--- src/rtl/fwd_pkg.sv ---
// Shared types and constants for the forwarding-table lookup block.
package fwd_pkg;

  // Default number of forwarders sharing one lookup engine.
  localparam int IF_COUNT_DEFAULT = 3;

  // Action encoding carried in each table entry and on resp_action.
  localparam logic ACT_DROP = 1'b0;
  localparam logic ACT_FWD  = 1'b1;

  // One forwarding-table entry.
  typedef struct packed {
    logic        valid;
    logic [31:0] prefix;
    logic [5:0]  len;
    logic        action;
    logic [1:0]  out_if;
  } fwd_entry_t;

  typedef enum logic [1:0] {
    ST_IDLE = 2'd0,
    ST_SCAN = 2'd1,
    ST_RESP = 2'd2
  } fsm_state_t;

  // Top `len` bits set. A logical right shift by 32 or more yields zero, so
  // any len above 32 naturally produces the full /32 mask.
  function automatic logic [31:0] prefix_mask(input logic [5:0] len);
    return ~(32'hFFFF_FFFF >> len);
  endfunction

  // Prefix length used for longest-match ranking; anything above 32 acts as 32.
  function automatic logic [5:0] eff_len(input logic [5:0] len);
    return (len > 6'd32) ? 6'd32 : len;
  endfunction

endpackage

--- src/rtl/rr_arbiter.sv ---
// Round-robin arbiter: one-hot grant among N requesters, searching from the
// port after the last one that was accepted.
module rr_arbiter #(
  parameter  int N  = 3,
  localparam int PW = (N > 1) ? $clog2(N) : 1
) (
  input  logic          clk,
  input  logic          reset,
  input  logic [N-1:0]  req,
  input  logic          advance,
  output logic [N-1:0]  grant,
  output logic [PW-1:0] grant_idx
);

  // Index of the highest-priority port for the next grant.
  logic [PW-1:0] ptr_q, ptr_d;

  // Pick the first requester at or after ptr_q, wrapping modulo N.
  always_comb begin
    int   s;
    logic found;
    // NOTE: every output gets a default before the search so no path leaves it unassigned (no latch).
    grant     = '0;
    grant_idx = '0;
    found     = 1'b0;
    s         = 0;
    for (int k = 0; k < N; k++) begin
      s = int'(ptr_q) + k;
      if (s >= N) s = s - N;
      if (!found && req[PW'(s)]) begin
        grant[PW'(s)] = 1'b1;
        grant_idx     = PW'(s);
        found         = 1'b1;
      end
    end
  end

  // Once a grant is accepted, the port after it becomes highest priority.
  always_comb begin
    ptr_d = ptr_q;
    if (advance) begin
      ptr_d = (grant_idx == PW'(N - 1)) ? '0 : grant_idx + PW'(1);
    end
  end

  // Pointer register; reset makes port 0 highest priority.
  always_ff @(posedge clk) begin
    // NOTE: state registers use non-blocking assignments so every flop samples pre-edge values.
    if (reset) ptr_q <= '0;
    else       ptr_q <= ptr_d;
  end

endmodule

--- src/rtl/fwd_table_lookup.sv ---
// Forwarding-table lookup: IF_COUNT forwarders share one engine that scans
// ENTRIES entries one per cycle and returns the longest-prefix match.
// Optional build macro FWD_TABLE_STATS_EN adds saturating hit/miss counters.
module fwd_table_lookup
  import fwd_pkg::*;
#(
  parameter int ENTRIES  = 16,
  parameter int IF_COUNT = IF_COUNT_DEFAULT
) (
  input  logic                       clk,
  input  logic                       reset,
  input  logic [IF_COUNT-1:0]        req_valid,
  input  logic [32*IF_COUNT-1:0]     req_ip,
  output logic [IF_COUNT-1:0]        req_ready,
  output logic [IF_COUNT-1:0]        resp_valid,
  output logic                       resp_hit,
  output logic                       resp_action,
  output logic [1:0]                 resp_out_if,
  output logic [$clog2(ENTRIES)-1:0] resp_index,
  input  logic                       cfg_wr_en,
  input  logic [$clog2(ENTRIES)-1:0] cfg_wr_addr,
  input  logic                       cfg_wr_valid,
  input  logic [31:0]                cfg_wr_prefix,
  input  logic [5:0]                 cfg_wr_len,
  input  logic                       cfg_wr_action,
  input  logic [1:0]                 cfg_wr_out_if
`ifdef FWD_TABLE_STATS_EN
  ,
  output logic [31:0]                stat_hit_count,
  output logic [31:0]                stat_miss_count
`endif
);

  localparam int AW = $clog2(ENTRIES);
  localparam int PW = (IF_COUNT > 1) ? $clog2(IF_COUNT) : 1;

  fsm_state_t    state_q, state_d;
  logic [AW-1:0] idx_q, idx_d;
  logic [31:0]   ip_q, ip_d;
  logic [PW-1:0] port_q, port_d;

  // Best match found so far in the current scan.
  logic          best_hit_q, best_hit_d;
  logic [5:0]    best_len_q, best_len_d;
  logic [AW-1:0] best_idx_q, best_idx_d;
  logic          best_action_q, best_action_d;
  logic [1:0]    best_out_if_q, best_out_if_d;

  // Registered response outputs.
  logic [IF_COUNT-1:0] resp_valid_q, resp_valid_d;
  logic                resp_hit_q, resp_hit_d;
  logic                resp_action_q, resp_action_d;
  logic [1:0]          resp_out_if_q, resp_out_if_d;
  logic [AW-1:0]       resp_index_q, resp_index_d;

  fwd_entry_t table_q [ENTRIES];

  logic [IF_COUNT-1:0] grant;
  logic [PW-1:0]       grant_idx;
  logic                idle;
  logic                handshake;
  logic [31:0]         sel_ip;
  fwd_entry_t          cur;
  logic [5:0]          cur_len;
  logic                cur_match;

  assign idle      = (state_q == ST_IDLE);
  assign req_ready = idle ? grant : '0;
  assign handshake = |(req_valid & req_ready);

  rr_arbiter #(.N(IF_COUNT)) u_arb (
    .clk       (clk),
    .reset     (reset),
    .req       (req_valid),
    .advance   (handshake),
    .grant     (grant),
    .grant_idx (grant_idx)
  );

  // Address of the granted requester, chosen by the one-hot grant.
  always_comb begin
    sel_ip = '0;
    for (int i = 0; i < IF_COUNT; i++) begin
      if (grant[i]) sel_ip = req_ip[i*32 +: 32];
    end
  end

  // Compare the entry under the scan index against the latched address.
  always_comb begin
    cur       = table_q[idx_q];
    cur_len   = eff_len(cur.len);
    cur_match = cur.valid &&
                ((ip_q & prefix_mask(cur.len)) == (cur.prefix & prefix_mask(cur.len)));
  end

  // Next-state logic for the IDLE -> SCAN -> RESP sequence and result capture.
  always_comb begin
    state_d       = state_q;
    idx_d         = idx_q;
    ip_d          = ip_q;
    port_d        = port_q;
    best_hit_d    = best_hit_q;
    best_len_d    = best_len_q;
    best_idx_d    = best_idx_q;
    best_action_d = best_action_q;
    best_out_if_d = best_out_if_q;
    resp_valid_d  = '0;
    resp_hit_d    = resp_hit_q;
    resp_action_d = resp_action_q;
    resp_out_if_d = resp_out_if_q;
    resp_index_d  = resp_index_q;

    case (state_q)
      ST_IDLE: begin
        if (handshake) begin
          ip_d          = sel_ip;
          port_d        = grant_idx;
          idx_d         = '0;
          best_hit_d    = 1'b0;
          best_len_d    = '0;
          best_idx_d    = '0;
          best_action_d = ACT_DROP;
          best_out_if_d = '0;
          state_d       = ST_SCAN;
        end
      end
      ST_SCAN: begin
        // Strictly longer wins, so an equal length keeps the lower index.
        if (cur_match && (!best_hit_q || cur_len > best_len_q)) begin
          best_hit_d    = 1'b1;
          best_len_d    = cur_len;
          best_idx_d    = idx_q;
          best_action_d = cur.action;
          best_out_if_d = cur.out_if;
        end
        if (idx_q == AW'(ENTRIES - 1)) state_d = ST_RESP;
        else                           idx_d   = idx_q + AW'(1);
      end
      ST_RESP: begin
        resp_valid_d  = IF_COUNT'(1) << port_q;
        resp_hit_d    = best_hit_q;
        resp_action_d = best_hit_q ? best_action_q : ACT_DROP;
        resp_out_if_d = best_hit_q ? best_out_if_q : 2'd0;
        resp_index_d  = best_hit_q ? best_idx_q : '0;
        state_d       = ST_IDLE;
      end
      default: state_d = ST_IDLE;
    endcase
  end

  // Control, scan and output registers.
  always_ff @(posedge clk) begin
    if (reset) begin
      state_q       <= ST_IDLE;
      idx_q         <= '0;
      ip_q          <= '0;
      port_q        <= '0;
      best_hit_q    <= 1'b0;
      best_len_q    <= '0;
      best_idx_q    <= '0;
      best_action_q <= ACT_DROP;
      best_out_if_q <= '0;
      resp_valid_q  <= '0;
      resp_hit_q    <= 1'b0;
      resp_action_q <= ACT_DROP;
      resp_out_if_q <= '0;
      resp_index_q  <= '0;
    end else begin
      state_q       <= state_d;
      idx_q         <= idx_d;
      ip_q          <= ip_d;
      port_q        <= port_d;
      best_hit_q    <= best_hit_d;
      best_len_q    <= best_len_d;
      best_idx_q    <= best_idx_d;
      best_action_q <= best_action_d;
      best_out_if_q <= best_out_if_d;
      resp_valid_q  <= resp_valid_d;
      resp_hit_q    <= resp_hit_d;
      resp_action_q <= resp_action_d;
      resp_out_if_q <= resp_out_if_d;
      resp_index_q  <= resp_index_d;
    end
  end

  // Table storage: writes land on the next edge, so an in-flight compare
  // always sees the pre-write contents of its entry.
  always_ff @(posedge clk) begin
    if (reset) begin
      // NOTE: only the valid bits are reset; prefix/len/action/out_if are don't-care while invalid.
      for (int i = 0; i < ENTRIES; i++) table_q[i].valid <= 1'b0;
    end else if (cfg_wr_en) begin
      table_q[cfg_wr_addr] <= '{valid:  cfg_wr_valid,
                                prefix: cfg_wr_prefix,
                                len:    cfg_wr_len,
                                action: cfg_wr_action,
                                out_if: cfg_wr_out_if};
    end
  end

  assign resp_valid  = resp_valid_q;
  assign resp_hit    = resp_hit_q;
  assign resp_action = resp_action_q;
  assign resp_out_if = resp_out_if_q;
  assign resp_index  = resp_index_q;

`ifdef FWD_TABLE_STATS_EN
  logic [31:0] stat_hit_count_q, stat_hit_count_d;
  logic [31:0] stat_miss_count_q, stat_miss_count_d;

  // One count per completed lookup, saturating at all-ones.
  always_comb begin
    stat_hit_count_d  = stat_hit_count_q;
    stat_miss_count_d = stat_miss_count_q;
    if (state_q == ST_RESP) begin
      if (best_hit_q) begin
        if (stat_hit_count_q != 32'hFFFF_FFFF) stat_hit_count_d = stat_hit_count_q + 32'd1;
      end else begin
        if (stat_miss_count_q != 32'hFFFF_FFFF) stat_miss_count_d = stat_miss_count_q + 32'd1;
      end
    end
  end

  // Counter registers.
  always_ff @(posedge clk) begin
    if (reset) begin
      stat_hit_count_q  <= '0;
      stat_miss_count_q <= '0;
    end else begin
      stat_hit_count_q  <= stat_hit_count_d;
      stat_miss_count_q <= stat_miss_count_d;
    end
  end

  assign stat_hit_count  = stat_hit_count_q;
  assign stat_miss_count = stat_miss_count_q;
`else
  // Default build carries no statistics counters.
`endif

endmodule

--- config.mk ---
export PLATFORM = asap7
export DESIGN_NAME = fwd_table_lookup
export DESIGN_NICKNAME = d
export VERILOG_FILES = /design/src/rtl/fwd_pkg.sv /design/src/rtl/rr_arbiter.sv /design/src/rtl/fwd_table_lookup.sv
export SDC_FILE = /design/constraint.sdc
export NUM_CORES = 1
export LEC_CHECK = 0
export BUFFER_PORTS_ARGS = -buffer_cell BUFx4_ASAP7_75t_R
export CORE_ASPECT_RATIO = 0.5
export CORE_MARGIN = 2.5
export CORE_UTILIZATION = 57
export CORNER = BC
export CTS_BUF_LIST = BUFx4_ASAP7_75t_R
export DETAILED_ROUTE_END_ITERATION = 10
export PLACE_DENSITY = 0.77
export SYNTH_ARGS = -nofsm -noshare
export SYNTH_HDL_FRONTEND = slang
export SYNTH_SLANG_ARGS = --single-unit
--- constraint.sdc ---
# times in ps, capacitances in fF
create_clock -name clk -period 700 [get_ports clk]
set_input_delay 140 -clock clk [delete_from_list [all_inputs] [get_ports clk]]
set_output_delay 140 -clock clk [all_outputs]
set_load 5 [all_outputs]
==> results of run 1 <==
[synthesized netlist by cell type (14+ instances only)]
| cell type | number | area [um2] |
|---|---|---|
| OAI21x1 | 38 | 4.43 |
| NAND2x1 | 356 | 31.1 |
| XNOR2x2 | 14 | 2.25 |
| OA31x2 | 16 | 3.50 |
| AO221x1 | 37 | 5.39 |
| BUFx3 | 18 | 1.57 |
| OR4x1 | 17 | 1.74 |
| AO21x1 | 729 | 63.8 |
| OA211x2 | 319 | 37.2 |
| AO211x2 | 14 | 3.27 |
| AND4x1 | 22 | 2.25 |
| AND3x1 | 68 | 5.95 |
| OR3x1 | 113 | 9.89 |
| AND2x2 | 87 | 7.61 |
| BUFx2 | 328 | 23.9 |
| OA33x2 | 26 | 3.79 |
| OR5x1 | 18 | 2.10 |
| NOR2x1 | 701 | 61.3 |
| OA21x2 | 23 | 2.35 |
| INVx1 | 355 | 15.5 |
| DFFHQNx1 | 742 | 216 |
[flip-flops by register name, indices dropped and copies added, names as in the netlist, named ones only]
register / count
port_q: 2
table_q: 672
best_idx_q: 4
ip_q: 32
best_len_q: 6
resp_index: 4
u_arb.ptr_q: 1
resp_out_if: 2
best_action_q: 1
resp_valid: 3
state_q: 2
idx_q: 4
best_hit_q: 1
best_out_if_q: 2
resp_action: 1
resp_hit: 1
[how the worst max path moves through the flow]
stage,start,slack (ps),cells past startpoint,end
floorplan,register,316,15,best_idx_q[0]
global placement,register,145,10,best_out_if_q[0]
detailed placement,register,139,10,best_out_if_q[1]
CTS,register,140,10,best_action_q
global route,register,113,11,best_action_q
finish,register,104,11,best_action_q
[metal layers]
metal / vias to the layer above / global-route usage [%] / wire (um)
M2: 19700 / 26.2 / 4420
M7: - / 0 / 0
M1: 13800 / - / -
M4: 355 / 3.62 / 1550
M6: 0 / 0 / 0
M3: 2398 / 20.8 / 5420
M5: 2 / 2.69 / 449
[power groups by stage]
| stage | Sequential [mW] | Clock (mW) | Combinational [mW] |
|---|---|---|---|
| after CTS | 2.48 | 1.21 | 1.34 |
| after global routing | 2.50 | 1.27 | 1.41 |
| after floorplan | 2.50 | 0 | 1.23 |
| final | 2.48 | 1.21 | 1.36 |
| after detailed placement | 2.53 | 0 | 1.34 |
| after global placement | 2.53 | 0 | 1.32 |
[cell type report]
class	count	area (um2)
clock buffers	182	18.6
tie cells	1	0.0437
multi-input cells	2683	260
inverters	356	15.6
fillers	4512	362
repair buffers	175	18.5
flip-flops and latches	742	216
well taps	196	5.72
clock inverters	21	1.55
[cells in the final DEF (no fill, tap or decap), drive strengths merged, types with 2 or more instances in the layout]
master and n:
DFFHQN 742, AO21 729, NOR2 701, INV 376
BUF 357, NAND2 356, OA211 319, OR3 114
AND2 88, AND3 68, OAI21 38, AO221 37
OA33 26, OA21 23, AND4 22, OR5 18
OR4 17, OA31 16, XNOR2 15, AO211 14
AO33 13, OR2 11, NOR3 11, AOI22 8
AO22 6, AOI21 5, AOI211 5, OAI22 4
NAND3 4, AOI221 3, AO32 3, AO31 3
MAJ 2, OA22 2
[stage by stage]
| step | instance area (um2) | std cells | worst slack [ps] | utilization, % |
|---|---|---|---|---|
| 3_3_place_gp | 516 | 4152 | 145 | 57.5 |
| 2_1_floorplan | 521 | 4145 | 316 | - |
| 3_5_place_dp | 516 | 4152 | 139 | 57.5 |
| 4_1_cts | 537 | 4355 | 140 | 59.7 |
| 5_1_grt | 537 | 4356 | 113 | 59.8 |
| 6_report | 537 | 4356 | 104 | 59.8 |
[logic make-up after synthesis]
logic type | after synthesis | synth area share, %
buf+inv | 719 | 8.40
fa+ha+maj | 2 | 0.0504
other cells | 1 | 0.00840
compound gates | 1256 | 25.4
flops | 742 | 41.6
xor+xnor | 15 | 0.465
simple gates | 1410 | 24.2
==> metrics.txt, run 1 <==
R2R depth 11; Async S/R FF share, synth 0%; failing checks slew limit; Starting Density 57.9%; Pwr Density 9410 mW/mm2; synthesized area per cell 0.126 um2; sequential share of power 49.1%; hold slack 42.3 ps; first-pass GRT wire length 17.6 mm; Cell Area, Synth 521 um2; GRT overflow 0; RSZ-0062 raised after global routing no; flops & latches, synth 742; Peak Freq 1680 MHz; YS warnings 1; Sw Pwr 1.45 mW; WS Path Type register to register; crit share post-route 85.1%; Int Pwr 3.60 mW; Skew-Pair Late Insertion Delay 90 ps; setup repair bufs after CTS 0; TNS Setup 0 ps; HP Start port_q[1]; Crit path arrival time 675 ps; switching share of power 28.7%; Via Count 36.2k; gr usage total 10.9%; Slew @ Worst Pin 331 ps; Hold Path Depth 1; pin count of the biggest net entering global routing 127; core box area 898 um2; post-DR wirelength/cell 2.72 um; endpoints failing setup 0; Worst VDD drop 2.77 mV; Hold EP port_q[1]; GPL Wtd Cong 0.577; Final Hold Vio Count 0; Clock Root Buffer BUFx4; CTS Sinks 742; crit path capture type register; CP delay by family, top compound AO/OA/AOI/OAI gates; count of cell types in the netlist 46; WP data required 779 ps; Crit path largest cell delay 92 ps; Buf/Inv on CP 2; maxcap violations 0; Slew headroom -3.41%; Final Power 5.05 mW; number of global-route vias before repair 31.5k; Hold Buf Count CTS 0; final clock skew 7.01 ps; CP Cell Sequence BUFx6f -> OA211x2 -> OA33x2 -> NAND2x1 -> XNOR2x2 -> OA211x2 -> OR4x1 -> OR5x1 -> BUFx3 -> NOR3x2 -> AO211x2; nets@finish 4,221; Die X 47.7 um; HPWL Detailed 7.27 mm; vias per cell 8.32; Post-Route WL 11.8 mm; CTS tree built; share of cells above drive strength 1 22.2%; sequential share of the synthesized area 41.6%; status complete, but fails checks; crit-path max FO 126; Reg2Reg Setup Slack 104 ps; Slowest-stage cell, CP OA211x2; DR iter-0 viols 1,079; Area Growth Syn to Fin 3.14%; n_diodes 0; Num CTS Buffers 114; r2r endpoint best_action_q; post-synthesis instance total 4,145; Leak 324 nW; Reg clk slew, reported paths 15 ps; I/O pin cnt 162; Remaining DRCs 0; die area 0.00126 mm2; ys flop type DFFHQNx1; row count 78; remaining antenna violation count 0; startpoint types register; die height 26.4 um; Max clock buf depth 3; clock network power share 24.0%; syn_nets 4,293; Combinational Power Share 26.9%; post-CTS sizing 0; Slew Viols, Final 33; most used cell, CP OA211x2; number of port buffers 128; HP Class register to register; First-pass DRT Iterations 4; crit path time final 596 ps; H-Tree Depth 3
No activity file was read; power rests on OpenSTA's default activity.
==> inputs of run 2 (changes only) <==
==> constraint.sdc (replaced) <==
# times in ps, capacitances in fF
create_clock -name clk -period 565 [get_ports clk]
set_input_delay 113 -clock clk [delete_from_list [all_inputs] [get_ports clk]]
set_output_delay 113 -clock clk [all_outputs]
set_load 5 [all_outputs]
==> metrics.txt, run 2 (synthesized netlist as in run 1, its figures left out) <==
Final Power 6.24 mW; DR iter-0 viols 1,137; GPL Wtd Cong 0.565; Max clock buf depth 3; Biggest register table_q; nets@finish 4,253; number of global-route vias before repair 31.7k; vias per cell 8.26; number of port buffers 128; max reg flops 672; gr usage total 10.9%; maxcap violations 0; Final Hold Vio Count 0; GRT overflow 0; HPWL Detailed 7.62 mm; Buf/Inv on CP 2; Num CTS Buffers 113; startpoint types register; Peak Freq 1850 MHz; WS Path Type register to register; largest registers table_q (672), ip_q (32), best_len_q (6); status finished clean; Slew headroom 25.5%; remaining antenna violation count 0; Clock Root Buffer BUFx4; CP Cell Sequence INVx2 -> AND2x2 -> AOI22x1 -> AO32x1 -> OR3x2 -> OA211x2 -> OR4x1 -> AO21x1 -> BUFx3 -> NOR3x2 -> AO211x2; core box area 898 um2; first-pass GRT wire length 17.5 mm; most common cell after layout, fill and taps aside DFFHQNx1; TNS Setup 0 ps; RSZ-0062 raised after global routing no; Pwr Density 11,600 mW/mm2; CTS Sinks 742; commonest cells after routing, fill and taps aside DFFHQNx1, AO21x1, NOR2x1, NAND2x1, INVx1; Via Count 36.2k; CP delay by family, top simple AND/OR/NAND/NOR gates; share of cells above drive strength 1 22.7%; endpoints failing setup 0; Worst VDD drop 3.30 mV; setup repair bufs after CTS 0; row count 78; crit-path max FO 34; Setup WS pre-CTS 42.2 ps; CTS tree built; die area 0.00126 mm2; Slew Viols, Final 0; Post-Route WL 11.8 mm; HP Class register to register; filler cell count 4,495; Skew-Pair Late Insertion Delay 89 ps; Area Growth Syn to Fin 3.73%; final clock skew 6.20 ps; Leak 329 nW; crit path capture type register; Slew @ Worst Pin 238 ps; n_diodes 0; Hold Buf Count CTS 0; hold slack 42.6 ps; First-pass DRT Iterations 6; die height 26.4 um; crit path time final 540 ps; WP data required 644 ps; Crit path largest cell delay 80 ps; crit share post-route 95.6%; I/O pin cnt 162; Reg clk slew, reported paths 14 ps; Remaining DRCs 0; post-CTS sizing 0; pin count of the biggest net entering global routing 81; Slowest-stage cell, CP DFFHQNx3; post-DR wirelength/cell 2.69 um; Crit path arrival time 619 ps; Die X 47.7 um; H-Tree Depth 3; worst setup margin 25.1 ps; Starting Density 57.9%
## run 2: worst register-to-register path: cells and delay by family (launching register included)
family                 cells  stage delay (ps)
AO/OA/AOI/OAI              5              159
buffers and inverters      2              124
flip-flops                 1               80
AND/OR/NAND/NOR            4              170
## run 2: path summary, 6_finish.rpt
check,slack [ps],depth (start not counted),to,from
worst max-delay path,25,11,best_out_if_q[0],register
worst min-delay path,43,1,port_q[1],port_q[1]
worst max register to register,25,11,best_out_if_q[0],register
worst min register to register,43,1,port_q[1],port_q[1]
## run 2: area by class of cell
type	instances	area [um2]	area share, %
clock inverters	13	0.787	0.146
clock buffers	183	18.7	3.46
tie cells	1	0.0437	0.00810
multi-input cells	2683	260	48.2
inverters	356	15.6	2.90
well taps	196	5.72	1.06
flip-flops and latches	742	216	40.1
repair buffers	208	22.2	4.10
## run 2: where the power goes
part           internal (mW)  switching [mW]  total (mW)  leakage, nW
Clock                  0.769           0.713        1.48         14.4
Combinational          0.977           0.703        1.68          203
Sequential              2.71           0.362        3.08          111
Total                   4.46            1.78        6.24          329
## run 2: per-stage QoR
step | util (%) | instance area (um2) | std cells
final | 60.1 | 540 | 4382
after global routing | 60.1 | 540 | 4382
after CTS | 60.1 | 540 | 4382
after detailed placement | 57.9 | 520 | 4186
after global placement | 57.9 | 520 | 4186
after floorplan | - | 521 | 4145
## run 2: routing by layer
layer / up-vias / wire, um / global-route usage (%)
M1: 13900 / - / -
M6: 0 / 1 / 0
M5: 6 / 496 / 2.87
M3: 2428 / 5350 / 20.9
M4: 386 / 1650 / 3.96
M2: 19500 / 4290 / 25.4
M7: - / 0 / 0
==> inputs of run 3 (changes only) <==
==> constraint.sdc (replaced) <==
# times in ps, capacitances in fF
create_clock -name clk -period 565 [get_ports clk]
set_input_delay 84.75 -clock clk [delete_from_list [all_inputs] [get_ports clk]]
set_output_delay 84.75 -clock clk [all_outputs]
set_load 5 [all_outputs]
==> metrics.txt, run 3 (synthesized netlist as in run 1, its figures left out) <==
crit path time final 491 ps; Setup WS pre-CTS 88.7 ps; final clock skew 6.63 ps; HP Class input port to register; number of port buffers 128; Post-Route WL 11.9 mm; most common cell after layout, fill and taps aside DFFHQNx1; CTS tree built; Slew @ Worst Pin 186 ps; Worst VDD drop 3.44 mV; crit path capture type register; Biggest register table_q; die height 26.4 um; Hold Path Depth 2; dpl cells 4,176; GRT overflow 0; CTS Sinks 742; Area Growth Syn to Fin 3.60%; Final Util 60.0%; Leak 327 nW; max reg flops 672; DR iter-0 viols 922; share of cells above drive strength 1 22.7%; RSZ-0062 raised after global routing no; crit-path max FO 32; Crit path arrival time 571 ps; Starting Density 57.9%; post-CTS sizing 0; Hold Buf Count CTS 0; Slew headroom 41.8%; Die X 47.7 um; core box area 898 um2; Pwr Density 11,700 mW/mm2; die area 0.00126 mm2; gr usage total 10.9%; WL M4 1.67 mm; first-pass GRT wire length 17.6 mm; I/O pin cnt 162; WS Path Type register to register; Slowest-stage cell, CP DFFHQNx3; M2 Wirelength 4.44 mm; GPL Wtd Cong 0.572; M3 routed WL 5.33 mm; number of global-route vias before repair 31.6k; startpoint types register; Remaining DRCs 0; worst setup margin 74.1 ps; Max clock buf depth 3; Crit path largest cell delay 66 ps; Skew-Pair Late Insertion Delay 90 ps; Num CTS Buffers 114; post-DR wirelength/cell 2.71 um; First-pass DRT Iterations 7; remaining antenna violation count 0; R2R depth 12; row count 78; largest registers table_q (672), ip_q (32), best_len_q (6); CP Cell Sequence INVx2 -> BUFx6f -> OA211x2 -> OR3x1 -> AO21x1 -> AND4x1 -> OA21x2 -> OA22x2 -> OR5x1 -> BUFx3 -> NOR3x2 -> AO211x2; endpoints failing setup 0; Slew Viols, Final 0; Layout Cells excl Fill 4,381; HPWL Detailed 7.56 mm; commonest cells after routing, fill and taps aside DFFHQNx1, AO21x1, NOR2x1, NAND2x1, INVx1; setup repair bufs after CTS 0; nets@finish 4,244; Final Hold Vio Count 0; status finished clean; TNS Setup 0 ps; max layer used M6; maxcap violations 0; Reg clk slew, reported paths 16 ps; Peak Freq 2040 MHz; WP data required 645 ps; H-Tree Depth 3; Clock Root Buffer BUFx4; Reg2Reg Setup Slack 74 ps; crit share post-route 86.9%; pin count of the biggest net entering global routing 87; Via Count 36.5k; n_diodes 0; vias per cell 8.33
==> run 3: cell types whose count changed in the layout (fill, tap and decap cells not counted) <==
cell / delta
BUFx3: +1
BUFx4: +7
BUFx6f: -11
INVx2: +1
INVx3: -1
INVx4: +2
==> run 3: layout make-up <==
class	count	area (um2)
clock buffer	190	19.4
timing repair buffer	198	20.6
fill	4623	359
sequential	742	216
inverter	356	15.6
tap	196	5.72
multi-input combinational	2683	260
clock inverter	15	0.948
tie	1	0.0437
==> run 3: per-layer routing <==
layer	GRT usage, %	vias to the layer above
M4	3.82	383
M7	0	-
M6	0	0
M5	2.61	4
M2	26.5	19700
M3	20.5	2487
M1	-	13900
==> run 3: final timing paths <==
path                                    start               end
worst max-delay path                 register  best_out_if_q[1]
worst min-delay path            cfg_wr_len[4]     table_q[6][7]
worst max register to register       register  best_out_if_q[1]
worst min register to register      port_q[1]         port_q[1]
==> run 3: stage by stage <==
stage          hold WS, ps  total power [mW]  instance area [um2]
2_1_floorplan         39.9              4.63                  521
3_3_place_gp          41.7              4.77                  519
3_5_place_dp          42.0              4.79                  519
4_1_cts               17.0              6.27                  539
5_1_grt               15.1              6.45                  539
6_report              24.2              6.28                  539
==> run 3: power breakdown <==
| group | internal, mW | switching (mW) | total (mW) |
|---|---|---|---|
| combinational | 0.973 | 0.707 | 1.68 |
| clock | 0.799 | 0.727 | 1.53 |
| sequential | 2.71 | 0.361 | 3.08 |
==> run 3: worst max-delay path: cells and delay by family, from the launching register on <==
family	cells	cell delay, ps
compound gates	5	142
simple gates	4	116
buf+inv	3	109
flops	1	66
